<file path="config.mk">
export PLATFORM = ihp-sg13g2
export DESIGN_NAME = dma_bus_sequencer
export DESIGN_NICKNAME = d
export VERILOG_FILES = /design/src/rtl/dma_bus_sequencer.sv
export SDC_FILE = /design/constraint.sdc
export NUM_CORES = 1
export LEC_CHECK = 0
export BUFFER_PORTS_ARGS = -buffer_cell sg13g2_buf_2
export CORE_ASPECT_RATIO = 0.9
export CORE_MARGIN = 20
export CORE_UTILIZATION = 40
export DETAILED_ROUTE_END_ITERATION = 6
export PLACE_DENSITY_LB_ADDON = 0.2
export SETUP_SLACK_MARGIN = 0.4
export SLEW_MARGIN = 30
export SYNTH_ARGS = -nofsm -noshare
export SYNTH_HDL_FRONTEND = slang
export SYNTH_SLANG_ARGS = --single-unit
</file>
<file path="constraint.sdc">
create_clock -name clock -period 2.1 [get_ports clock]
set_input_delay 0 -clock clock [delete_from_list [all_inputs] [get_ports clock]]
set_output_delay 0 -clock clock [all_outputs]
set_load 0.005 [all_outputs]
</file>
<file path="src/rtl/dma_bus_sequencer.sv">
// Single-channel DMA sequencer: requests the shared bus, then copies words one at a
// time (read source, write destination) with target decode and a fairness limit.
module dma_bus_sequencer #(
    parameter int unsigned IO1_BASE   = 192,
    parameter int unsigned IO2_BASE   = 224,
    parameter int unsigned FAIR_LIMIT = 8
) (
    input  logic        clock,
    input  logic        reset_n,
    input  logic        desc_valid,
    output logic        desc_ready,
    input  logic [7:0]  desc_src,
    input  logic [7:0]  desc_dest,
    input  logic [5:0]  desc_count,
    output logic        bus_req,
    input  logic        grant,
    output logic        busybus,
    output logic [7:0]  address,
    input  logic [31:0] data_in,
    output logic [31:0] data_out,
    output logic        data_oe,
    output logic        memwrite,
    output logic        IOWrite1,
    output logic        IOWrite2,
    output logic        done,
    output logic [5:0]  remaining
);

    typedef enum logic [2:0] {
        S_IDLE, S_REQ, S_READ, S_WRITE, S_YIELD, S_DONE
    } state_t;

    localparam logic [7:0] IO1_B  = 8'(IO1_BASE);
    localparam logic [7:0] IO2_B  = 8'(IO2_BASE);
    // A grant can move at most 63 words, so 7 bits covers any useful limit.
    localparam logic [6:0] FAIR_L = 7'(FAIR_LIMIT);

    state_t      state_q, state_d;
    logic [7:0]  src_q, src_d;
    logic [7:0]  dest_q, dest_d;
    logic [5:0]  rem_q, rem_d;
    logic [31:0] hold_q, hold_d;
    logic [6:0]  burst_q, burst_d;
    logic [7:0]  addr_q, addr_d;

    always_ff @(posedge clock) begin
        if (!reset_n) begin
            state_q <= S_IDLE;
            src_q   <= '0;
            dest_q  <= '0;
            rem_q   <= '0;
            hold_q  <= '0;
            burst_q <= '0;
            addr_q  <= '0;
        end else begin
            state_q <= state_d;
            src_q   <= src_d;
            dest_q  <= dest_d;
            rem_q   <= rem_d;
            hold_q  <= hold_d;
            burst_q <= burst_d;
            addr_q  <= addr_d;
        end
    end

    always_comb begin
        state_d    = state_q;
        src_d      = src_q;
        dest_d     = dest_q;
        rem_d      = rem_q;
        hold_d     = hold_q;
        burst_d    = burst_q;
        addr_d     = addr_q;
        desc_ready = 1'b0;
        bus_req    = 1'b0;
        busybus    = 1'b0;
        address    = addr_q;
        data_oe    = 1'b0;
        memwrite   = 1'b0;
        IOWrite1   = 1'b0;
        IOWrite2   = 1'b0;
        done       = 1'b0;

        case (state_q)
            S_IDLE: begin
                desc_ready = 1'b1;
                if (desc_valid) begin
                    src_d   = desc_src;
                    dest_d  = desc_dest;
                    rem_d   = desc_count;
                    burst_d = '0;
                    state_d = (desc_count == 6'd0) ? S_DONE : S_REQ;
                end
            end
            S_REQ: begin
                bus_req = 1'b1;
                if (grant) state_d = S_READ;
            end
            S_READ: begin
                bus_req = 1'b1;
                busybus = 1'b1;
                address = src_q;
                addr_d  = src_q;
                hold_d  = data_in;
                state_d = S_WRITE;
            end
            S_WRITE: begin
                bus_req = 1'b1;
                busybus = 1'b1;
                address = dest_q;
                addr_d  = dest_q;
                data_oe = 1'b1;
                if (dest_q < IO1_B)      memwrite = 1'b1;
                else if (dest_q < IO2_B) IOWrite1 = 1'b1;
                else                     IOWrite2 = 1'b1;
                rem_d   = rem_q - 6'd1;
                src_d   = src_q + 8'd1;
                dest_d  = dest_q + 8'd1;
                burst_d = burst_q + 7'd1;
                // Preemption is only looked at here, so a started word always finishes.
                if (rem_d == 6'd0) begin
                    state_d = S_DONE;
                end else if (!grant) begin
                    state_d = S_REQ;
                    burst_d = '0;
                end else if ((FAIR_LIMIT != 0) && (burst_d == FAIR_L)) begin
                    state_d = S_YIELD;
                    burst_d = '0;
                end else begin
                    state_d = S_READ;
                end
            end
            S_YIELD: state_d = S_REQ;
            S_DONE: begin
                done    = 1'b1;
                state_d = S_IDLE;
            end
            default: state_d = S_IDLE;
        endcase
    end

    assign data_out  = hold_q;
    assign remaining = rem_q;

endmodule

</file>
==> out/qor.txt, run 1 <==
Metal3 WL = 7620 um
htree depth = 4
most used cell, CP = buf_1
row count = 32
Req. time, crit path = 2.31 ns
Core ar. = 16,700 um^2
I/O Pins = 112
setup_tns = 0 ns
Worst setup SP type = register
Top Metal Used = Metal4
Hold Vio Cnt, Final = 0
RSZ-0062 raised after global routing = no
initial core utilization = 0.413
Worst-Skew Late Latency = 0.33 ns
placed wire-length estimate = 12,400 um
Post-Syn Area = 6900 um^2
Synth cell types = 34
Tightest Pin Transition = 0.443 ns
critical-path cell list = buf_2 -> nand3b_1 -> buf_1 -> buf_1 -> o21ai_1 -> a221oi_1 -> dlygate4sd3_1
GPL Wtd Cong = 0.547
synthesized flop and latch total = 72
Die H = 165 um
die area = 29,400 um^2
period utilisation layout = 0.722
Metal4 WL = 241 um
initial antenna violation count = 0
DRT iter0 DRCs = 192
Worst-path clk slew = 0.03 ns
slew margin rel. = 0.823
largest fanout on the critical path = 8
max-slew violations = 0
Metal2 wire length = 8740 um
clock skew = 0.00481 ns
Max-cap violations = 0
status = finished with violations
non-filler cells, final = 715
Synth Area per Inst = 15.7 um^2
share of cells above drive strength 1 = 0.192
max-fanout violation count = 1
well tap count = 0
CTS buffer count = 17
clk sinks = 72
hold crit path type = input port to register
# nets final = 767
die width = 178 um
area grow syn2layout = 42.4%
kind of critical path = register to register
GRT overflow = 0
Leak = 0.491 uW
fin crit period = 1.52 ns
Peak Freq = 0.660 GHz
clock buffer depth = 2
Total Power = 3500 uW
CTS tree = done
Max IR drop VDD = 4.65 mV
WL/cell = 23.2 um
drt pass-1 iters = 4
Mapped Cells = 438
Final Setup Violations = 0
Total Routed Length = 16,600 um
via/cell ratio = 5.43
Final Util = 0.587
DRC violations left = 0
PD cells = 356 nW/um^2
first-pass GRT wire length = 26,100 um
pin count of the biggest net entering global routing = 17
DP Cell Count = 632
routed vias = 3,882
final instance area = 9820 um^2
CP arrival = 1.73 ns
critical path's slowest cell = dlygate4sd3_1
gr usage total = 0.0782
DRT antenna net count = 0
Seq/Total Area, Yosys = 0.511
Crit. End Element = register
Ant. Diodes = 0
failing checks = max-fanout violations
number of global-route vias before repair = 4,069
placed inst area = 8440 um^2
Root Buffer Master = buf_4
max incr delay on CP = 0.41 ns
Yosys warning total = 1
IO buf count = 111
==> worst paths after layout <==
| path | to | cells past startpoint | slack (ns) | startpoint |
|---|---|---|---|---|
| max reg2reg | remaining[0] | 7 | 0.58 | state_q[0] |
| min reg2reg | data_out[16] | 2 | 0.31 | data_out[16] |
| min | state_q[1] | 4 | 0.02 | desc_valid |
| max | remaining[0] | 7 | 0.58 | state_q[0] |
==> power by group <==
group          switching (uW)  internal (uW)  total, uW
Clock                     389            585        974
Combinational             239            253        492
Sequential               46.7           1980       2030
==> repair_timing <==
action,in CTS,in global routing
endpoints found under the setup margin,0,1
hold buffers,58,0
setup buffers,0,0
hold endpoints to repair,57,0
resized for setup,0,1
==> cell type report <==
class | count | area, um^2
fill | 910 | 6900
sequential | 72 | 3530
multi-input combinational | 315 | 2970
timing repair buffer | 208 | 2240
tie | 72 | 523
clock buffer | 17 | 392
inverter | 23 | 125
clock inverter | 8 | 43.5
==> cells in the mapped netlist, drive strengths merged <==
library cell | count | share of area
nand2b | 34 | 0.045
and2 | 19 | 0.025
nor3 | 11 | 0.016
a21oi | 72 | 0.095
inv | 23 | 0.018
o21ai | 21 | 0.028
or4 | 4 | 0.0084
nand2 | 47 | 0.050
tiehi | 1 | 0.0011
nand4 | 9 | 0.014
a221oi | 6 | 0.013
nand3b | 3 | 0.0055
a21o | 1 | 0.0018
or3 | 7 | 0.013
buf | 27 | 0.039
nor4 | 7 | 0.011
a22oi | 14 | 0.022
or2 | 2 | 0.0029
nand3 | 12 | 0.016
dfrbpq | 72 | 0.51
xor2 | 1 | 0.0021
and3 | 1 | 0.0018
nor2b | 5 | 0.0066
mux2 | 5 | 0.013
nor2 | 29 | 0.031
and4 | 5 | 0.011
==> sequential cells by signal (all words and copies together), names as in the netlist <==
name and count:
src_q 8, remaining 6, dest_q 8, data_out 32, state_q 3, addr_q 8
burst_q 7
==> metal layers <==
metal / GRT usage / up-vias
Metal3: 0.126 / 63
Metal2: 0.194 / 1765
Metal1: - / 2054
Metal5: 0 / -
Metal4: 0 / 0
==> cell usage in the layout, fill, tap and decap left out, drive strengths merged <==
master	netlist	routed
a21oi	72	72
nand3	12	12
or2	2	2
a21o	1	1
or3	7	7
nor2	29	29
dlygate4sd3	0	58
xor2	1	1
mux2	5	5
or4	4	4
nor2b	5	5
nor4	7	7
o21ai	21	21
and2	19	19
nand2	47	47
tiehi	1	72
nor3	11	11
a22oi	14	14
and4	5	5
dfrbpq	72	72
inv	23	31
nand4	9	9
nand3b	3	3
nand2b	34	34
and3	1	1
buf	27	167
a221oi	6	6
==> critical path: cells and delay by family (launching register included) <==
kind	cells	cell delay [ns]
buffers and inverters	4	0.88
DFF	1	0.22
AOI/OAI and AO/OA	2	0.16
and+or+nand+nor	1	0.15
==> through the flow <==
| step | hold slack (ns) | worst slack (ns) |
|---|---|---|
| CTS | 0.00265 | 0.535 |
| detailed placement | 0.172 | 0.675 |
| global route | 0.0180 | 0.453 |
| finish | 0.0174 | 0.584 |
| floorplan | 0.106 | 1.05 |
| global placement | 0.171 | 0.708 |
==> cells by family after synthesis <==
kind of cell,share of synthesized area
AO/OA/AOI/OAI,0.159
XOR/XNOR,0.00210
buffers and inverters,0.0571
multiplexers,0.0132
flip-flops,0.511
other,0.00105
AND/OR/NAND/NOR,0.256
Note: power is estimated with default switching activity, not from simulation.
==> run 2, diff against run 1 <==
clock period = 1.3 ns   (was 2.1 ns; I/O delays follow)
==> out/qor.txt, run 2 (same netlist as run 1, synthesis figures left out) <==
CTS tree = done (unchanged)
Root Buffer Master = buf_4 (unchanged)
most frequent cells in the layout = buf_2, tiehi, dfrbpq_1 (was buf_2, a21oi_1, dfrbpq_1, tiehi, dlygate4sd3_1)
reg2reg end = dest_q[5] (was remaining[0])
GPL Wtd Cong = 0.529 (was 0.547)
slew margin rel. = 0.901 (was 0.823)
WL/cell = 24.1 um (was 23.2 um)
Hold Path Origin = reset_n (was desc_valid)
fin crit period = 1.17 ns (was 1.52 ns)
Max IR drop VDD = 6.56 mV (was 4.65 mV)
max incr delay on CP = 0.21 ns (was 0.41 ns)
first-pass GRT wire length = 28,300 um (was 26,100 um)
die area = 29,400 um^2 (unchanged)
initial antenna violation count = 0 (unchanged)
worst reg2reg startpoint = state_q[0] (unchanged)
Req. time, crit path = 1.51 ns (was 2.31 ns)
Worst Hold Depth = 4 (unchanged)
share of cells above drive strength 1 = 0.391 (was 0.192)
final instance area = 11,900 um^2 (was 9820 um^2)
non-filler cells, final = 798 (was 715)
kind of critical path = register to register (unchanged)
# nets final = 843 (was 767)
Crit. End Element = register (unchanged)
number of global-route vias before repair = 4,262 (was 4,069)
GRT overflow = 0 (unchanged)
Leak = 0.422 uW (was 0.491 uW)
hold crit path type = input port to register (unchanged)
placed wire-length estimate = 12,500 um (was 12,400 um)
largest fanout on the critical path = 7 (was 8)
area grow syn2layout = 72.9% (was 42.4%)
Total Routed Length = 19,200 um (was 16,600 um)
DRC violations left = 0 (unchanged)
initial core utilization = 0.413 (unchanged)
Ant. Diodes = 0 (unchanged)
reg2reg setup slack = 0.13 ns (was 0.58 ns)
most used cell, CP = buf_1 (unchanged)
row count = 32 (unchanged)
status = finished with violations (unchanged)
Core ar. = 16,700 um^2 (unchanged)
critical-path cell list = buf_1 -> nor3_2 -> a22oi_1 -> buf_1 -> buf_2 -> buf_8 -> o21ai_1 -> a21oi_2 (was buf_2 -> nand3b_1 -> buf_1 -> buf_1 -> o21ai_1 -> a221oi_1 -> dlygate4sd3_1)
Worst-Skew Late Latency = 0.33 ns (about the same)
Hold Vio Cnt, Final = 0 (unchanged)
drt pass-1 iters = 4 (unchanged)
Die H = 165 um (unchanged)
DRT antenna net count = 0 (unchanged)
Critical path buffers and inverters = 4 (unchanged)
IO buf count = 111 (unchanged)
placed inst area = 8640 um^2 (was 8440 um^2)
CTS buffer count = 17 (unchanged)
clock skew = 0.00393 ns (was 0.00481 ns)
max reg flops = 32 (unchanged)
setup_tns = 0 ns (unchanged)
Worst-path clk slew = 0.03 ns (about the same)
Total Power = 6280 uW (was 3500 uW)
PD cells = 526 nW/um^2 (was 356 nW/um^2)
Peak Freq = 0.855 GHz (was 0.660 GHz)
Worst setup SP type = register (unchanged)
routed vias = 4,287 (was 3,882)
clock buffer depth = 2 (unchanged)
hold endpoint = state_q[1] (unchanged)
pin count of the biggest net entering global routing = 17 (unchanged)
Tightest Pin Transition = 0.249 ns (was 0.443 ns)
max-slew violations = 0 (unchanged)
gr usage total = 0.0850 (was 0.0782)
most common cell after layout, fill and taps aside = buf_2 (unchanged)
failing checks = max-fanout violations (unchanged)
DRT iter0 DRCs = 257 (was 192)
die width = 178 um (unchanged)
Final Setup Violations = 0 (unchanged)
DP Cell Count = 641 (was 632)
FF-to-FF path depth = 8 (was 7)
CP arrival = 1.38 ns (was 1.73 ns)
Max-cap violations = 0 (unchanged)
htree depth = 4 (unchanged)
CP top delay family = buffers and inverters (unchanged)
max-fanout violation count = 1 (unchanged)
via/cell ratio = 5.37 (was 5.43)
RSZ-0062 raised after global routing = yes (was no)
critical path's slowest cell = dfrbpq_2 (was dlygate4sd3_1)
I/O Pins = 112 (unchanged)
well tap count = 0 (unchanged)
period utilisation layout = 0.899 (was 0.722)
clk sinks = 72 (unchanged)
## run 2: cell count changes in the layout (fill, tap and decap cells not counted), moves of 12 or more
| cell | change |
|---|---|
| a21oi_1 | -42 |
| a21oi_2 | +42 |
| buf_1 | +26 |
| buf_16 | +12 |
| buf_2 | +15 |
| buf_8 | +28 |
| nand2_1 | -34 |
| nand2_2 | +34 |
| nor2_1 | -14 |
| nor2_2 | +14 |
## run 2: cell type report
| class | count | area [um^2] |
|---|---|---|
| clock buffers | 24 | 443 |
| clock inverters | 8 | 43.5 |
| fillers | 707 | 4790 |
| inverters | 23 | 142 |
| multi-input cells | 315 | 3490 |
| flip-flops and latches | 72 | 3540 |
| tie cells | 72 | 523 |
| repair buffers | 284 | 3750 |
## run 2: per-layer routing
layer	vias up	wire (um)	track usage
Metal1	2213	-	-
Metal2	1945	10500	0.224
Metal3	126	7940	0.127
Metal4	3	784	0.000942
Metal5	-	35	0
## run 2: worst register-to-register path, stage by stage (launching register included)
cell,delay [ns]
dfrbpq_2,0.21
buf_1,0.09
nor3_2,0.16
a22oi_1,0.13
buf_1,0.11
buf_2,0.08
buf_8,0.08
o21ai_1,0.11
a21oi_2,0.08
## run 2: worst max-delay path by stage
stage | from | end | slack (ns) | cells past startpoint
2_1_floorplan | state_q[1] | src_q[0] | 0.26 | 6
3_5_place_dp | state_q[2] | src_q[1] | 0.12 | 5
3_3_place_gp | state_q[0] | src_q[1] | 0.12 | 5
6_report | state_q[0] | dest_q[5] | 0.13 | 8
4_1_cts | state_q[0] | address[1] | 0.21 | 4
5_1_grt | state_q[0] | dest_q[5] | 0.08 | 8
## run 2: power by group
group          switching (uW)  internal, uW  total, uW
Clock                     651          1010       1660
Sequential               86.4          3210       3290
Combinational             545           781       1330
## run 2: what timing repair did
| action | CTS | global route |
|---|---|---|
| hold buffers | 56 | 0 |
| gates resized for setup | 143 | 67 |
| endpoints found under the hold margin | 57 | 0 |
| endpoints found under the setup margin | 88 | 86 |
| pin swaps | 58 | 48 |
| setup buffers | 41 | 28 |
## run 2: stage by stage
step | hold slack [ns] | worst slack [ns] | util
after detailed placement | 0.172 | 0.116 | 0.517
after floorplan | 0.0989 | 0.261 | -
after global routing | 0.0419 | 0.0760 | 0.713
final | 0.0615 | 0.131 | 0.713
after CTS | 0.0298 | 0.213 | 0.673
after global placement | 0.168 | 0.124 | 0.517
==> run 3, diff against run 2 <==
CTS_BUF_LIST = sg13g2_buf_8 sg13g2_buf_16   (was unset)
==> out/qor.txt, run 3 (same netlist as run 1, synthesis figures left out) <==
WL/cell = 24.3 um (was 24.1 um)
max incr delay on CP = 0.21 ns (about the same)
Worst Setup SP = state_q[2] (was state_q[0])
hold crit path type = input port to register (unchanged)
GPL Wtd Cong = 0.529 (unchanged)
setup_tns = 0 ns (unchanged)
reg2reg end = remaining[5] (was dest_q[5])
htree depth = 4 (unchanged)
slew margin rel. = 0.904 (was 0.901)
drt pass-1 iters = 4 (unchanged)
gr usage total = 0.0849 (was 0.0850)
Metal4 WL = 625 um (was 784 um)
via/cell ratio = 5.34 (was 5.37)
Tightest Pin Transition = 0.242 ns (was 0.249 ns)
die width = 178 um (unchanged)
# nets final = 832 (was 843)
pin count of the biggest net entering global routing = 17 (unchanged)
FF-to-FF path depth = 7 (was 8)
Reg power frac = 0.456 (was 0.525)
Final Util = 0.714 (was 0.713)
die area = 29,400 um^2 (unchanged)
Max IR drop VDD = 8.68 mV (was 6.56 mV)
failing checks = max-fanout violations (unchanged)
Worst-Skew Late Latency = 0.29 ns (was 0.33 ns)
status = finished with violations (unchanged)
Int Power = 5800 uW (was 4990 uW)
Max-cap violations = 0 (unchanged)
critical-path cell list = nand3b_1 -> buf_1 -> buf_2 -> buf_8 -> nor4_2 -> a22oi_1 -> a21oi_1 (was buf_1 -> nor3_2 -> a22oi_1 -> buf_1 -> buf_2 -> buf_8 -> o21ai_1 -> a21oi_2)
Die H = 165 um (unchanged)
reg2reg setup slack = 0.19 ns (was 0.13 ns)
placed wire-length estimate = 12,500 um (unchanged)
IO buf count = 111 (unchanged)
number of global-route vias before repair = 4,175 (was 4,262)
DRT iter0 DRCs = 229 (was 257)
max-slew violations = 0 (unchanged)
share of cells above drive strength 1 = 0.374 (was 0.391)
DRC violations left = 0 (unchanged)
kind of critical path = register to register (unchanged)
Clk pwr share = 0.371 (was 0.264)
Metal2 wire length = 10,700 um (was 10,500 um)
I/O Pins = 112 (unchanged)
area grow syn2layout = 73.1% (was 72.9%)
clock skew = 0.0110 ns (was 0.00393 ns)
Filler cells = 726 (was 707)
switching power = 1420 uW (was 1280 uW)
Worst-path clk slew = 0.03 ns (about the same)
Peak Freq = 0.902 GHz (was 0.855 GHz)
combinational power share = 0.173 (was 0.211)
Crit. End Element = register (unchanged)
worst reg2reg startpoint = state_q[2] (was state_q[0])
clock buffer depth = 2 (unchanged)
largest fanout on the critical path = 7 (unchanged)
Hold Path Origin = reset_n (unchanged)
Metal3 WL = 7820 um (was 7940 um)
PD cells = 605 nW/um^2 (was 526 nW/um^2)
Req. time, crit path = 1.47 ns (was 1.51 ns)
critical path's slowest cell = dfrbpq_2 (unchanged)
final worst setup slack = 0.191 ns (was 0.131 ns)
initial core utilization = 0.413 (unchanged)
RSZ-0062 raised after global routing = yes (unchanged)
Min Hold Slack = 0.0346 ns (was 0.0615 ns)
fin crit period = 1.11 ns (was 1.17 ns)
DRT antenna net count = 0 (unchanged)
first-pass GRT wire length = 28,200 um (was 28,300 um)
row count = 32 (unchanged)
most frequent cells in the layout = buf_2, tiehi, dfrbpq_1 (unchanged)
Final Setup Violations = 0 (unchanged)
Total Power = 7220 uW (was 6280 uW)
CP endpoint = remaining[5] (was dest_q[5])
GRT overflow = 0 (unchanged)
Worst setup SP type = register (unchanged)
Leak = 0.420 uW (was 0.422 uW)
CP arrival = 1.28 ns (was 1.38 ns)
CTS tree = done (unchanged)
Core ar. = 16,700 um^2 (unchanged)
Root Buffer Master = buf_8 (was buf_4)
max-fanout violation count = 1 (unchanged)
well tap count = 0 (unchanged)
Total Routed Length = 19,100 um (was 19,200 um)
routed vias = 4,206 (was 4,287)
Hold Vio Cnt, Final = 0 (unchanged)
period utilisation layout = 0.853 (was 0.899)
max reg flops = 32 (unchanged)
initial antenna violation count = 0 (unchanged)
most common cell after layout, fill and taps aside = buf_2 (unchanged)
clk sinks = 72 (unchanged)
Ant. Diodes = 0 (unchanged)
Placement Setup Slack = 0.116 ns (unchanged)
Switching Fraction = 0.196 (was 0.204)
CTS buffer count = 17 (unchanged)
[run 3: power groups by stage]
| stage | logic (uW) | clock network, uW | registers, uW |
|---|---|---|---|
| 2_1_floorplan | 496 | 0 | 3290 |
| 5_1_grt | 1340 | 2820 | 3300 |
| 3_3_place_gp | 706 | 0 | 3310 |
| 4_1_cts | 1100 | 2720 | 3290 |
| 6_report | 1250 | 2680 | 3290 |
| 3_5_place_dp | 715 | 0 | 3310 |
[run 3: critical path, delay by kind of cell, from the launching register on]
kind	cells	cell delay, ns
and+or+nand+nor	2	0.31
AOI/OAI and AO/OA	2	0.18
DFF	1	0.21
buffers and inverters	3	0.29
[run 3: layout make-up]
type | count | area, um^2 | area share
Clock buffer | 17 | 749 | 0.0627
Clock inverter | 15 | 81.6 | 0.00684
Inverter | 23 | 145 | 0.0122
Multi-Input combinational cell | 315 | 3420 | 0.286
Sequential cell | 72 | 3540 | 0.296
Tie cell | 72 | 523 | 0.0438
Timing Repair Buffer | 273 | 3480 | 0.292
[run 3: timing repair]
item,4_1_cts,5_1_grt
gates cloned,0,0
endpoints found under the setup margin,87,87
hold buffers,55,0
gates resized for setup,120,56
setup buffers,36,23
endpoints found under the hold margin,56,0
pin swaps,57,28
[run 3: how the worst min path moves through the flow]
stage               slack (ns)            to  cells after the start
floorplan                  0.1   data_out[0]                      2
global placement          0.17  data_out[27]                      3
detailed placement        0.17   data_out[3]                      3
CTS                       0.02    state_q[0]                      3
global route              0.02    state_q[0]                      3
finish                    0.03    state_q[0]                      3
[run 3: layer usage]
metal	GRT usage	up-vias	part of all wire
Metal1	-	2197	-
Metal2	0.228	1895	0.56
Metal3	0.124	114	0.41
Metal4	0.000471	0	0.033
Metal5	0	-	0
[run 3: stage by stage]
stage	instances	cell area, um^2
after floorplan	509	7710
after global placement	641	8640
after detailed placement	641	8640
after CTS	764	11400
after global routing	787	11900
final	787	11900
